## config.mk

```make
export PLATFORM = ihp-sg13g2
export DESIGN_NAME = mem_access_ctrl_flat
export DESIGN_NICKNAME = d
export VERILOG_FILES = /design/src/rtl/mem_access_ctrl_if.sv /design/src/rtl/mem_access_ctrl.sv /design/src/flat_wrapper.sv
export SDC_FILE = /design/constraint.sdc
export NUM_CORES = 1
export LEC_CHECK = 0
export ABC_AREA = 1
export BUFFER_PORTS_ARGS = -buffer_cell sg13g2_buf_2
export CORE_ASPECT_RATIO = 1.25
export CORE_MARGIN = 18
export CORE_UTILIZATION = 51
export DETAILED_ROUTE_END_ITERATION = 12
export PLACE_DENSITY = 0.82
export SYNTH_ARGS = -nofsm -noshare
export SYNTH_HDL_FRONTEND = slang
export SYNTH_SLANG_ARGS = --single-unit
```

## constraint.sdc

```tcl
create_clock -name clk -period 1.4 [get_ports clk]
set_input_delay 0.21 -clock clk [delete_from_list [all_inputs] [get_ports clk]]
set_output_delay 0.21 -clock clk [all_outputs]
set_load 0.05 [all_outputs]
```

## src/rtl/mem_access_ctrl_if.sv

```systemverilog
// Request/acknowledge bus between the MEM-stage sequencer and a variable-latency data memory.
interface mem_access_ctrl_if;
  logic        mem_req;
  logic        mem_we;
  logic [31:0] mem_addr;
  logic [31:0] mem_wdata;
  logic        mem_ack;
  logic [31:0] mem_rdata;

  modport master (
    output mem_req, mem_we, mem_addr, mem_wdata,
    input  mem_ack, mem_rdata
  );

  modport slave (
    input  mem_req, mem_we, mem_addr, mem_wdata,
    output mem_ack, mem_rdata
  );
endinterface

```

## src/rtl/mem_access_ctrl.sv

```systemverilog
// MEM-stage sequencer: turns EX/MEM loads/stores into req/ack memory transactions,
// stalls the pipeline while one is outstanding, and records sticky bus faults.
module mem_access_ctrl #(
  parameter int TIMEOUT_CYCLES = 15
) (
  input  logic              clk,
  input  logic              clrn,
  input  logic              MEMm2reg,
  input  logic              MEMwmem,
  input  logic [31:0]       MEMaluResult,
  input  logic [31:0]       MEMdi,
  output logic              stall,
  output logic [31:0]       MEMdo,
  output logic              bus_fault,
  output logic [31:0]       fault_addr,
  mem_access_ctrl_if.master mem
);

  localparam logic [1:0] S_IDLE = 2'd0;
  localparam logic [1:0] S_WAIT = 2'd1;
  localparam logic [1:0] S_DONE = 2'd2;

  // Counter value during the final permitted WAIT cycle.
  localparam logic [7:0] LP_LAST_WAIT = 8'(TIMEOUT_CYCLES - 1);

  logic [1:0]  r_state;
  logic [7:0]  r_count;
  logic        r_req;
  logic        r_we;
  logic [31:0] r_addr;
  logic [31:0] r_wdata;
  logic [31:0] r_do;
  logic        r_fault;
  logic [31:0] r_faultAddr;

  logic w_memop;
  logic w_misaligned;
  logic w_timeout;

  assign w_memop      = MEMm2reg | MEMwmem;
  assign w_misaligned = (MEMaluResult[1:0] != 2'b00);
  assign w_timeout    = (r_count >= LP_LAST_WAIT);

  always_ff @(posedge clk or negedge clrn) begin
    if (!clrn) begin
      r_state     <= S_IDLE;
      r_count     <= 8'd0;
      r_req       <= 1'b0;
      r_we        <= 1'b0;
      r_addr      <= 32'd0;
      r_wdata     <= 32'd0;
      r_do        <= 32'd0;
      r_fault     <= 1'b0;
      r_faultAddr <= 32'd0;
    end else begin
      case (r_state)
        S_IDLE: begin
          if (w_memop) begin
            if (w_misaligned) begin
              r_state <= S_DONE;
              r_fault <= 1'b1;
              if (!r_fault) r_faultAddr <= MEMaluResult;
              if (!MEMwmem) r_do <= 32'd0;
            end else begin
              r_state <= S_WAIT;
              r_req   <= 1'b1;
              r_we    <= MEMwmem;
              r_addr  <= MEMaluResult;
              r_wdata <= MEMdi;
              r_count <= 8'd0;
            end
          end
        end
        S_WAIT: begin
          // An ack on the last permitted cycle still completes cleanly.
          if (mem.mem_ack) begin
            r_state <= S_DONE;
            r_req   <= 1'b0;
            if (!r_we) r_do <= mem.mem_rdata;
          end else if (w_timeout) begin
            r_state <= S_DONE;
            r_req   <= 1'b0;
            r_fault <= 1'b1;
            if (!r_fault) r_faultAddr <= r_addr;
            if (!r_we) r_do <= 32'd0;
          end else if (r_count != 8'hFF) begin
            r_count <= r_count + 8'd1;
          end
        end
        S_DONE:  r_state <= S_IDLE;
        default: r_state <= S_IDLE;
      endcase
    end
  end

  assign stall = clrn & (((r_state == S_IDLE) & w_memop) | (r_state == S_WAIT));

  assign mem.mem_req   = r_req;
  assign mem.mem_we    = r_we;
  assign mem.mem_addr  = r_addr;
  assign mem.mem_wdata = r_wdata;
  assign MEMdo         = r_do;
  assign bus_fault     = r_fault;
  assign fault_addr    = r_faultAddr;

endmodule

```

## src/flat_wrapper.sv

```systemverilog
// flat-port wrapper written by rule: the top's interface ports become plain ports
module mem_access_ctrl_flat 
#(
  parameter int TIMEOUT_CYCLES = 15
)
  (clk, clrn, MEMm2reg, MEMwmem, MEMaluResult, MEMdi, stall, MEMdo, bus_fault, fault_addr, mem_mem_req, mem_mem_we, mem_mem_addr, mem_mem_wdata, mem_mem_ack, mem_mem_rdata);
  mem_access_ctrl_if mem_i ();
  input  logic clk;
  input  logic clrn;
  input  logic MEMm2reg;
  input  logic MEMwmem;
  input  logic [31:0] MEMaluResult;
  input  logic [31:0] MEMdi;
  output logic stall;
  output logic [31:0] MEMdo;
  output logic bus_fault;
  output logic [31:0] fault_addr;
  output wire logic [$bits(mem_i.mem_req)-1:0] mem_mem_req;
  output wire logic [$bits(mem_i.mem_we)-1:0] mem_mem_we;
  output wire logic [$bits(mem_i.mem_addr)-1:0] mem_mem_addr;
  output wire logic [$bits(mem_i.mem_wdata)-1:0] mem_mem_wdata;
  input wire logic [$bits(mem_i.mem_ack)-1:0] mem_mem_ack;
  input wire logic [$bits(mem_i.mem_rdata)-1:0] mem_mem_rdata;
  assign mem_mem_req = mem_i.mem_req;
  assign mem_mem_we = mem_i.mem_we;
  assign mem_mem_addr = mem_i.mem_addr;
  assign mem_mem_wdata = mem_i.mem_wdata;
  assign mem_i.mem_ack = mem_mem_ack;
  assign mem_i.mem_rdata = mem_mem_rdata;
  mem_access_ctrl #(.TIMEOUT_CYCLES(TIMEOUT_CYCLES)) u_core (.clk(clk), .clrn(clrn), .MEMm2reg(MEMm2reg), .MEMwmem(MEMwmem), .MEMaluResult(MEMaluResult), .MEMdi(MEMdi), .stall(stall), .MEMdo(MEMdo), .bus_fault(bus_fault), .fault_addr(fault_addr), .mem(mem_i));
endmodule
```

==> results.md, run 1 <==
* CTS tree: built
* Clk_skew at 5.48 ps
* Path category of the worst min-delay check: input port to flip-flop
* Sequence of cells on the critical path: inv_1 -> nand2_1 -> nand2_2 -> nor2b_1 -> buf_2
* Average wire per standard cell at 26.5 um
* Setup repair after global routing missed its margin: false
* Setup TNS at 0 ps
* Data arrival, critical path at 1050 ps
* Die ar. at 34900 um^2
* Starting utilization of the core area at 51.8%
* Share of final-layout standard cells stronger than drive strength 1 at 29.8%
* Number of top-level pins at 233
* Buffer cell driving the clock tree root: sg13g2_buf_8
* Commonest cells after routing, fill and taps aside: sg13g2_buf_2, sg13g2_nand2_1, sg13g2_dfrbpq_1, sg13g2_buf_1, sg13g2_inv_1
* Tap cells at 0
* Max-cap viol count at 0
* Number of hold-slack violations in the final timing report at 0
* Violated checks: fanout limit
* Floorplan Core Area at 22400 um^2
* Worst Path Max Fanout at 3
* Number of remaining DRC errors at 0
* Net count after synthesis at 772
* Floorplan row count at 44
* Post-Synthesis Cells at 671
* Vias in the first global route at 5759
* Number of clock buffers inserted by TritonCTS at 49
* P&R area growth vs syn at 34.6%
* Max Root-Sink Buffers at 3
* Biggest cell delay along the critical path at 200 ps
* Max-fanout violation count at 1
* Average cell area after synthesis at 17.3 um^2
* CTS H-tree lvls at 5
* Flop-to-flop setup slack at 170 ps
* Min setup slack post-route at 142 ps
* Number of hold buffers added after cts at 0
* Most common cell after layout, fill and taps aside: sg13g2_buf_2
* Post-layout nets at 1108
* Clk Latency, worst-skew pair at 360 ps
* Tot GR Track Use at 10.3%
* Length of the first detailed-routing pass in iterations at 4
* Power per Cell Area at 1040 nW/um^2
* Final Hold Slack at 33.7 ps
* Total congestion overflow after global routing at 0
* Average vias per placed instance at 5.57
* Vias after detailed routing at 5669
* Clock tree sinks at 141
* Data required time at the worst endpoint at 1190 ps
* FF+latch count, synth at 141
* Proportion of synthesized chip area in sequential cells at 59.7%
* First-pass GRT wire length at 40.9 mm
* Pins over their slew limit at 0
* Achievable frequency at 0.795 GHz
* Worst setup SP type: flip-flop
* Pre-CTS setup slack at 73.0 ps
* Post-synthesis instance area at 11600 um^2
* Slowest cell on crit path: sg13g2_dfrbpq_1
* Post-Route WL at 27.0 mm
* HPWL after detailed placement at 21.2 mm
* Violation count after the first detailed-route iteration at 334
* Remaining max-slew budget at the tightest pin at 90.7%
* Horizontal die dimension at 171 um
* YS warnings at 1
* Final antenna-violating net count at 0
* Final-report setup violation count at 0
* Critical setup path kind: flip-flop to primary output
* Pin slew with the least headroom to its limit at 234 ps
* Final antenna diode count at 0
* Floorplan die height at 204 um
* Largest net degree at the start of global routing at 17
* Minimum clock period at 1260 ps
* Type of destination of the critical path: primary output
* Final Cycle Share at 89.9%
* Port Buf Inserts at 232
* Unique cell type count in the Yosys netlist at 21
* Largest vdd supply drop at 0.0221 V
* Leakage dissipation at 0.554 uW
* Initial antenna violation count at 0
* Clock transition time at the flip-flop clock pins of the worst setup and hold paths at 30 ps
* Final Util at 69.7%
* Status: finished, violations left
* Gp weighted congestion at 0.566
## final cells by class
cell class | count | area (um^2)
Fill cell | 1001 | 6770
Sequential cell | 141 | 6910
Clock inverter | 13 | 70.8
Inverter | 45 | 247
Timing Repair Buffer | 333 | 2910
Multi-Input combinational cell | 437 | 3940
Clock buffer | 49 | 1500
## worst max-delay path, delay by kind of cell (launching register included)
| kind | cells | cell delay, ps |
|---|---|---|
| DFF | 1 | 200 |
| buffers and inverters | 2 | 250 |
| and+or+nand+nor | 3 | 250 |
## registers in the layout, indices dropped and copies added (netlist names)
signal / cells
u_core.r_count: 8
u_core.mem.mem_req: 1
u_core.r_state: 2
u_core.bus_fault: 1
u_core.mem.mem_we: 1
u_core.mem.mem_wdata: 32
u_core.fault_addr: 32
u_core.mem.mem_addr: 32
u_core.MEMdo: 32
## metrics by stage
| stage | std cells | total power [uW] | cell area (um^2) |
|---|---|---|---|
| after floorplan | 671 | 9960 | 11600 |
| after global placement | 956 | 11300 | 14000 |
| after detailed placement | 956 | 11400 | 14000 |
| after CTS | 1018 | 16300 | 15600 |
| after global routing | 1018 | 16700 | 15600 |
| final | 1018 | 16200 | 15600 |
## cells in the mapped netlist
cell / count / area share, %
sg13g2_dfrbpq_1: 141 / 60
sg13g2_nor2b_1: 37 / 2.9
sg13g2_inv_1: 44 / 2.1
sg13g2_nand4_1: 32 / 3.0
sg13g2_inv_2: 1 / 0.063
sg13g2_nand2_1: 174 / 11
sg13g2_nor3_2: 1 / 0.14
sg13g2_buf_4: 5 / 0.63
sg13g2_nor3_1: 5 / 0.39
sg13g2_mux2_1: 32 / 5.0
sg13g2_a21oi_1: 31 / 2.4
sg13g2_buf_2: 27 / 2.1
sg13g2_buf_1: 13 / 0.82
sg13g2_nor2_1: 45 / 2.8
sg13g2_nor2_2: 2 / 0.19
sg13g2_a21o_1: 1 / 0.11
sg13g2_nand2_2: 2 / 0.19
sg13g2_buf_8: 3 / 0.61
sg13g2_nand2b_2: 1 / 0.13
sg13g2_o21ai_1: 39 / 3.1
sg13g2_nand3_1: 35 / 2.7
## repair_timing
item                       CTS  global route
setup buffers                0             0
gates resized for setup      0             3
setup endpoints to repair    0            10
## worst paths after layout
| path | startpoint | endpoint | depth (start not counted) |
|---|---|---|---|
| min in group asynchronous | clrn | u_core.MEMdo[22] | 2 |
| hold reg to reg | u_core.r_count[5] | u_core.r_count[5] | 1 |
| setup / recovery | u_core.r_state[0] | stall | 5 |
| setup reg to reg | u_core.r_state[1] | u_core.fault_addr[16] | 9 |
| hold / removal | MEMaluResult[24] | u_core.mem.mem_addr[24] | 3 |
| max in group asynchronous | clrn | u_core.r_count[4] | 4 |
## logic make-up (layout without fill, tap and decap cells)
logic type | count (synthesis) | count (layout) | synth area share [%]
AND/OR/NAND/NOR | 334 | 334 | 23.4
flip-flops | 141 | 141 | 59.7
buffers and inverters | 93 | 440 | 6.30
AO/OA/AOI/OAI | 71 | 71 | 5.60
multiplexers | 32 | 32 | 5.02
## power by group
group	switching (uW)	internal [uW]	total, uW
logic	2890	1160	4050
registers	397	6920	7320
clock network	1430	3410	4840
## routing by layer
layer   wire, um  global-route usage (%)  vias to the layer above
Metal1         -                       -                     2993
Metal2     15100                    27.3                     2550
Metal3     11200                    15.0                      124
Metal4       669                   0.102                        2
Metal5         2                       0                        -
(Power assumes the default switching activity.)
==> inputs of run 2 (changes only) <==
--- a/config.mk
+++ b/config.mk
@@ -5,13 +5,13 @@
 export SDC_FILE = /design/constraint.sdc
 export NUM_CORES = 1
 export LEC_CHECK = 0
-export ABC_AREA = 1
 export BUFFER_PORTS_ARGS = -buffer_cell sg13g2_buf_2
 export CORE_ASPECT_RATIO = 1.25
 export CORE_MARGIN = 18
 export CORE_UTILIZATION = 51
 export DETAILED_ROUTE_END_ITERATION = 12
 export PLACE_DENSITY = 0.82
+export SKIP_CTS_REPAIR_TIMING = 1
 export SYNTH_ARGS = -nofsm -noshare
 export SYNTH_HDL_FRONTEND = slang
 export SYNTH_SLANG_ARGS = --single-unit
==> results.md, run 2 <==
* Average vias per placed instance at 5.70 (was 5.57)
* Share of final-layout standard cells stronger than drive strength 1 at 41.3% (was 29.8%)
* Crit path top cell by count: sg13g2_buf_8
* CTS H-tree lvls at 5 (unchanged)
* P&R area growth vs syn at 35.7% (was 34.6%)
* Leakage dissipation at 0.536 uW (was 0.554 uW)
* Most common cell after layout, fill and taps aside: sg13g2_buf_2 (unchanged)
* Gp weighted congestion at 0.610 (was 0.566)
* Post-layout nets at 839 (was 1108)
* Max-fanout violation count at 1 (unchanged)
* Clk Latency, worst-skew pair at 360 ps (about the same)
* Buffer cell driving the clock tree root: sg13g2_buf_8 (unchanged)
* Length of the first detailed-routing pass in iterations at 4 (unchanged)
* Tot GR Track Use at 9.51% (was 10.3%)
* Largest vdd supply drop at 0.0111 V (was 0.0221 V)
* Length of routed wiring on Metal2 at 13.5 mm (was 15.1 mm)
* Starting utilization of the core area at 51.7% (was 51.8%)
* Relative contribution of the clock network to total power at 30.3% (was 29.9%)
* Final antenna diode count at 0 (unchanged)
* Number of clock buffers inserted by TritonCTS at 49 (unchanged)
* Max Root-Sink Buffers at 3 (unchanged)
* Clock transition time at the flip-flop clock pins of the worst setup and hold paths at 30 ps (about the same)
* Final Hold Slack at 40.3 ps (was 33.7 ps)
* Number of remaining DRC errors at 0 (unchanged)
* Share of power burned in combinational logic at 23.8% (was 25.0%)
* Clk_skew at 4.87 ps (was 5.48 ps)
* Sequence of cells on the critical path: buf_1 -> nor2b_2 -> and2_1 -> nor4_2 -> buf_8 -> buf_8 -> buf_8 -> mux2_1 (was inv_1 -> nand2_1 -> nand2_2 -> nor2b_1 -> buf_2)
* Final-report setup violation count at 0 (unchanged)
* Most numerous cell in the Yosys netlist: sg13g2_mux2_1 (was sg13g2_nand2_1)
* Top cell types by occurrence after synthesis: sg13g2_mux2_1, sg13g2_dfrbpq_1, sg13g2_and2_1, sg13g2_buf_2, sg13g2_buf_1 (was sg13g2_nand2_1, sg13g2_dfrbpq_1, sg13g2_nor2_1, sg13g2_inv_1, sg13g2_o21ai_1)
* Pin slew with the least headroom to its limit at 234 ps (about the same)
* Violation count after the first detailed-route iteration at 204 (was 334)
* Vias in the first global route at 4637 (was 5759)
* Number of hold-slack violations in the final timing report at 0 (unchanged)
* Initial antenna violation count at 0 (unchanged)
* Buffering stage count on the worst path with inverters included at 4 (was 2)
* Proportion of synthesized chip area in sequential cells at 62.7% (was 59.7%)
* Switching Share at 27.1% (was 29.1%)
* Sequential power share at 45.9% (was 45.1%)
* Post-Route WL at 23.9 mm (was 27.0 mm)
* Area fraction of the dominant cell type after synthesis at 62.7% (was 59.7%)
* HPWL after detailed placement at 19.0 mm (was 21.2 mm)
* Clock tree sinks at 141 (unchanged)
* Tap cells at 0 (unchanged)
* Net count after synthesis at 509 (was 772)
* Cell class contributing the biggest share of worst-path delay: buffers and inverters (unchanged)
* Metal3 wire len at 10.0 mm (was 11.2 mm)
* Cell internal power dissipation at 11600 uW (was 11500 uW)
* Pins over their slew limit at 0 (unchanged)
* Violated checks: fanout limit (unchanged)
* Type of destination of the critical path: flip-flop (was primary output)
* Path category of the worst min-delay check: input port to flip-flop (unchanged)
* Post-synthesis instance area at 11000 um^2 (was 11600 um^2)
* Average cell area after synthesis at 27.0 um^2 (was 17.3 um^2)
* CTS tree: built (unchanged)
* Biggest cell delay along the critical path at 220 ps (was 200 ps)
* Commonest cells after routing, fill and taps aside: sg13g2_buf_2, sg13g2_mux2_1, sg13g2_dfrbpq_1, sg13g2_buf_1, sg13g2_buf_8 (was sg13g2_buf_2, sg13g2_nand2_1, sg13g2_dfrbpq_1, sg13g2_buf_1, sg13g2_inv_1)
* Floorplan row count at 43 (was 44)
* Largest net degree at the start of global routing at 17 (unchanged)
* Floorplan die height at 200 um (was 204 um)
* Data required time at the worst endpoint at 1640 ps (was 1190 ps)
* Final antenna-violating net count at 0 (unchanged)
* Data arrival, critical path at 1560 ps (was 1050 ps)
* Vias after detailed routing at 4272 (was 5669)
* Leading cell types by total area after synthesis: sg13g2_dfrbpq_1, sg13g2_mux2_1, sg13g2_and2_1 (was sg13g2_dfrbpq_1, sg13g2_nand2_1, sg13g2_mux2_1)
* FF+latch count, synth at 141 (unchanged)
* Post-Synthesis Cells at 408 (was 671)
* Final Util at 70.2% (was 69.7%)
* Final Cycle Share at 94.1% (was 89.9%)
* Power per Cell Area at 1070 nW/um^2 (was 1040 nW/um^2)
* First-pass GRT wire length at 35.4 mm (was 40.9 mm)
* Worst setup SP type: flip-flop (unchanged)
* Unique cell type count in the Yosys netlist at 26 (was 21)
* Max-cap viol count at 0 (unchanged)
* Highest layer used for signal routing: Metal4 (was Metal5)
* Status: finished, violations left (unchanged)
* Slowest cell on crit path: sg13g2_dfrbpq_1 (unchanged)
* YS warnings at 1 (unchanged)
* Layout Cells excl Fill at 749 (was 1018)
* Remaining max-slew budget at the tightest pin at 90.7% (about the same)
* Minimum clock period at 1320 ps (was 1260 ps)
* Worst Path Max Fanout at 8 (was 3)
* Metal4 wire length at 422 um (was 669 um)
* Setup TNS at 0 ps (unchanged)
* Average wire per standard cell at 32.0 um (was 26.5 um)
* Placed cell count at 686 (was 956)
* Number of top-level pins at 233 (unchanged)
* Die ar. at 33600 um^2 (was 34900 um^2)
* Total congestion overflow after global routing at 0 (unchanged)
* Total net switching power at 4320 uW (was 4720 uW)
* Achievable frequency at 0.759 GHz (was 0.795 GHz)
* Port Buf Inserts at 232 (unchanged)
* Library cell with the largest summed area after synthesis: sg13g2_dfrbpq_1 (unchanged)
* Floorplan Core Area at 21300 um^2 (was 22400 um^2)
* Critical setup path kind: flip-flop to flip-flop (was flip-flop to primary output)
* Horizontal die dimension at 167 um (was 171 um)
* Dominant register cell in the synthesized netlist: sg13g2_dfrbpq_1 (unchanged)
==> run 2: cell count changes in the layout (fill, tap and decap cells not counted), sizes merged, moves of 4 or more <==
cell and delta:
nand2 -171, nand3 -35, mux2 +127, a21oi -29, a22oi +4, nand4 -31
nor2b -36, and2 +39, nor2 -45, or2 +4, buf -28, inv -40
o21ai -35, nor4 +4
==> run 2: cell families (layout without fill, tap and decap cells) <==
| group | count (synthesis) | count (layout) | share of synthesized area, % |
|---|---|---|---|
| and+or+nand+nor | 67 | 67 | 6.06 |
| muxes | 159 | 159 | 26.2 |
| DFF | 141 | 141 | 62.7 |
| AOI/OAI and AO/OA | 10 | 10 | 0.937 |
| buffers and inverters | 31 | 372 | 4.15 |
==> run 2: final timing paths <==
kind	start	endpoint	slack [ps]	cells past startpoint
worst max-delay path	u_core.r_state[1]	u_core.fault_addr[3]	80	8
worst min-delay path	MEMdi[29]	u_core.mem.mem_wdata[29]	40	2
worst max register to register	u_core.r_state[1]	u_core.fault_addr[3]	80	8
worst min register to register	u_core.r_count[5]	u_core.r_count[5]	270	1
max in group asynchronous	clrn	u_core.fault_addr[12]	570	5
min in group asynchronous	clrn	u_core.mem.mem_addr[25]	330	4
==> run 2: area by class of cell <==
cell class	count	area [um^2]
multi-input combinational	236	3660
timing repair buffer	305	2790
fill	900	6340
clock buffer	49	1500
clock inverter	13	70.8
sequential	141	6910
inverter	5	27.2
==> run 2: metrics by stage <==
| step | cell area, um^2 | setup WS, ps | total power, uW |
|---|---|---|---|
| floorplan | 11000 | 148 | 9920 |
| global placement | 13300 | 124 | 11100 |
| detailed placement | 13400 | -21.6 | 11200 |
| CTS | 14900 | -36.6 | 16000 |
| global route | 15000 | -0.269 | 16500 |
| finish | 15000 | 82.6 | 16000 |
==> run 2: metal layers <==
layer | track usage, % | vias up
Metal5 | 0 | -
Metal1 | - | 2240
Metal3 | 14.2 | 67
Metal2 | 25.2 | 1965
Metal4 | 0.195 | 0
==> run 2: power by group through the flow <==
| stage | sequential, uW | clock, uW | combinational, uW |
|---|---|---|---|
| 3_5_place_dp | 7370 | 0 | 3800 |
| 5_1_grt | 7420 | 5080 | 3950 |
| 4_1_cts | 7350 | 4890 | 3820 |
| 2_1_floorplan | 8940 | 0 | 982 |
| 6_report | 7330 | 4830 | 3800 |
| 3_3_place_gp | 7330 | 0 | 3750 |
==> inputs of run 3 (changes only) <==
--- a/config.mk
+++ b/config.mk
@@ -5,7 +5,7 @@
 export SDC_FILE = /design/constraint.sdc
 export NUM_CORES = 1
 export LEC_CHECK = 0
-export BUFFER_PORTS_ARGS = -buffer_cell sg13g2_buf_2
+export BUFFER_PORTS_ARGS = -buffer_cell sg13g2_buf_4
 export CORE_ASPECT_RATIO = 1.25
 export CORE_MARGIN = 18
 export CORE_UTILIZATION = 51
==> results.md, run 3 (same netlist as run 2, synthesis figures left out) <==
* Clk_skew at 6.59 ps (was 4.87 ps)
* Length of the first detailed-routing pass in iterations at 4 (unchanged)
* Max Root-Sink Buffers at 3 (unchanged)
* Port Buf Inserts at 232 (unchanged)
* Post-Route WL at 25.1 mm (was 23.9 mm)
* Pins over their slew limit at 0 (unchanged)
* Achievable frequency at 0.746 GHz (was 0.759 GHz)
* Final non-filler cell area at 16200 um^2 (was 15000 um^2)
* Sequence of cells on the critical path: buf_1 -> mux2_1 -> or4_1 -> buf_8 -> buf_8 -> mux2_1 (was buf_1 -> nor2b_2 -> and2_1 -> nor4_2 -> buf_8 -> buf_8 -> buf_8 -> mux2_1)
* Violation count after the first detailed-route iteration at 208 (was 204)
* P&R area growth vs syn at 47.2% (was 35.7%)
* Cell Area, Placed at 14600 um^2 (was 13400 um^2)
* Violated checks: fanout limit (unchanged)
* Pin slew with the least headroom to its limit at 237 ps (was 234 ps)
* Final antenna diode count at 0 (unchanged)
* Data arrival, critical path at 1580 ps (was 1560 ps)
* Post-layout nets at 838 (was 839)
* CTS tree: built (unchanged)
* Horizontal die dimension at 167 um (unchanged)
* Slowest cell on crit path: sg13g2_or4_1 (was sg13g2_dfrbpq_1)
* Critical setup path kind: flip-flop to flip-flop (unchanged)
* Hold wc startpoint: MEMdi[19] (was MEMdi[29])
* Worst Path Max Fanout at 8 (unchanged)
* Vias after detailed routing at 4302 (was 4272)
* Biggest cell delay along the critical path at 310 ps (was 220 ps)
* Clock tree sinks at 141 (unchanged)
* Power per Cell Area at 1020 nW/um^2 (was 1070 nW/um^2)
* Final antenna-violating net count at 0 (unchanged)
* Minimum clock period at 1340 ps (was 1320 ps)
* Min setup slack post-route at 59.5 ps (was 82.6 ps)
* Number of clock buffers inserted by TritonCTS at 49 (unchanged)
* Final Hold Slack at 40.7 ps (was 40.3 ps)
* Max-fanout violation count at 1 (unchanged)
* Cell internal power dissipation at 12200 uW (was 11600 uW)
* Setup TNS at 0 ps (unchanged)
* Average wire per standard cell at 33.6 um (was 32.0 um)
* HPWL after detailed placement at 20.2 mm (was 19.0 mm)
* Total congestion overflow after global routing at 0 (unchanged)
* CTS H-tree lvls at 5 (unchanged)
* Pre-CTS setup slack at 82.1 ps (was -21.6 ps)
* First-pass GRT wire length at 37.5 mm (was 35.4 mm)
* Final Util at 76.2% (was 70.2%)
* Leakage dissipation at 0.500 uW (was 0.536 uW)
* Vias in the first global route at 4807 (was 4637)
* Switching Share at 26.7% (was 27.1%)
* Average vias per placed instance at 5.75 (was 5.70)
* Number of remaining DRC errors at 0 (unchanged)
* Largest net degree at the start of global routing at 17 (unchanged)
* Tot GR Track Use at 10.2% (was 9.51%)
* Sequential power share at 44.5% (was 45.9%)
* Cell class contributing the biggest share of worst-path delay: buffers and inverters (unchanged)
* Status: finished, violations left (unchanged)
* Clock transition time at the flip-flop clock pins of the worst setup and hold paths at 30 ps (about the same)
* Number of hold-slack violations in the final timing report at 0 (unchanged)
* Total net switching power at 4420 uW (was 4320 uW)
* Setup repair after global routing missed its margin: false
* Final-report setup violation count at 0 (unchanged)
* Buffer cell driving the clock tree root: sg13g2_buf_8 (unchanged)
* Tap cells at 0 (unchanged)
* Share of power burned in combinational logic at 26.2% (was 23.8%)
* Path category of the worst min-delay check: input port to flip-flop (unchanged)
* Floorplan die height at 200 um (unchanged)
* Starting utilization of the core area at 51.7% (unchanged)
* Floorplan row count at 43 (unchanged)
* Max-cap viol count at 0 (unchanged)
* Final Cycle Share at 95.7% (was 94.1%)
* Gp weighted congestion at 0.603 (was 0.610)
* Type of destination of the critical path: flip-flop (unchanged)
* Buffering stage count on the worst path with inverters included at 3 (was 4)
* Most common cell after layout, fill and taps aside: sg13g2_buf_4 (was sg13g2_buf_2)
* Largest vdd supply drop at 0.0119 V (was 0.0111 V)
* Initial antenna violation count at 0 (unchanged)
* Critical Path Start: u_core.r_state[0] (was u_core.r_state[1])
* Die ar. at 33600 um^2 (unchanged)
* Relative contribution of the clock network to total power at 29.3% (was 30.3%)
* Remaining max-slew budget at the tightest pin at 90.5% (was 90.7%)
* Worst setup SP type: flip-flop (unchanged)
* Clk Latency, worst-skew pair at 360 ps (about the same)
* Commonest cells after routing, fill and taps aside: sg13g2_buf_4, sg13g2_mux2_1, sg13g2_dfrbpq_1, sg13g2_buf_1, sg13g2_buf_8 (was sg13g2_buf_2, sg13g2_mux2_1, sg13g2_dfrbpq_1, sg13g2_buf_1, sg13g2_buf_8)
* Worst flop-to-flop path startpoint: u_core.r_state[0] (was u_core.r_state[1])
* Data required time at the worst endpoint at 1640 ps (about the same)
* Share of final-layout standard cells stronger than drive strength 1 at 41.6% (was 41.3%)
* Floorplan Core Area at 21300 um^2 (unchanged)
* Number of top-level pins at 233 (unchanged)
## run 3: changes by cell type in the layout (fill, tap and decap cells not counted), sizes merged
cell	before	now
buf	354	353
## run 3: metrics by stage
step	cells	total power (uW)
final	748	16600
after global placement	684	11700
after floorplan	408	9920
after CTS	748	16600
after detailed placement	686	11800
after global routing	748	17100
## run 3: worst register-to-register path, stage by stage, from the launching register on
cell             delay [ps]
sg13g2_dfrbpq_1         240
sg13g2_buf_1            130
sg13g2_mux2_1           170
sg13g2_or4_1            310
sg13g2_buf_8            140
sg13g2_buf_8             90
sg13g2_mux2_1           140
## run 3: cell type report
type / instances / area (um^2)
Sequential cell: 141 / 6910
Clock buffer: 49 / 1500
Timing Repair Buffer: 304 / 4060
Fill cell: 780 / 5080
Inverter: 5 / 27.2
Multi-Input combinational cell: 236 / 3660
Clock inverter: 13 / 70.8
## run 3: worst paths after layout
check / end / slack [ps] / cells past startpoint
worst max-delay path: u_core.MEMdo[8] / 60 / 6
min in group asynchronous: u_core.mem.mem_addr[3] / 330 / 3
worst min register to register: u_core.r_count[6] / 270 / 1
worst max register to register: u_core.MEMdo[8] / 60 / 6
max in group asynchronous: u_core.MEMdo[16] / 550 / 5
worst min-delay path: u_core.mem.mem_wdata[19] / 40 / 2
## run 3: metal layers
| metal | vias to the layer above | global-route usage [%] | wire length, um |
|---|---|---|---|
| Metal5 | - | 0 | 0 |
| Metal4 | 0 | 0.125 | 323 |
| Metal3 | 49 | 14.9 | 10400 |
| Metal2 | 2028 | 27.6 | 14400 |
| Metal1 | 2225 | - | - |
## run 3: power groups by stage
| stage | logic [uW] | registers [uW] | clock network [uW] |
|---|---|---|---|
| after floorplan | 982 | 8940 | 0 |
| after global placement | 4290 | 7380 | 0 |
| after detailed placement | 4350 | 7410 | 0 |
| after CTS | 4380 | 7380 | 4880 |
| after global routing | 4520 | 7470 | 5080 |
| final | 4350 | 7380 | 4850 |
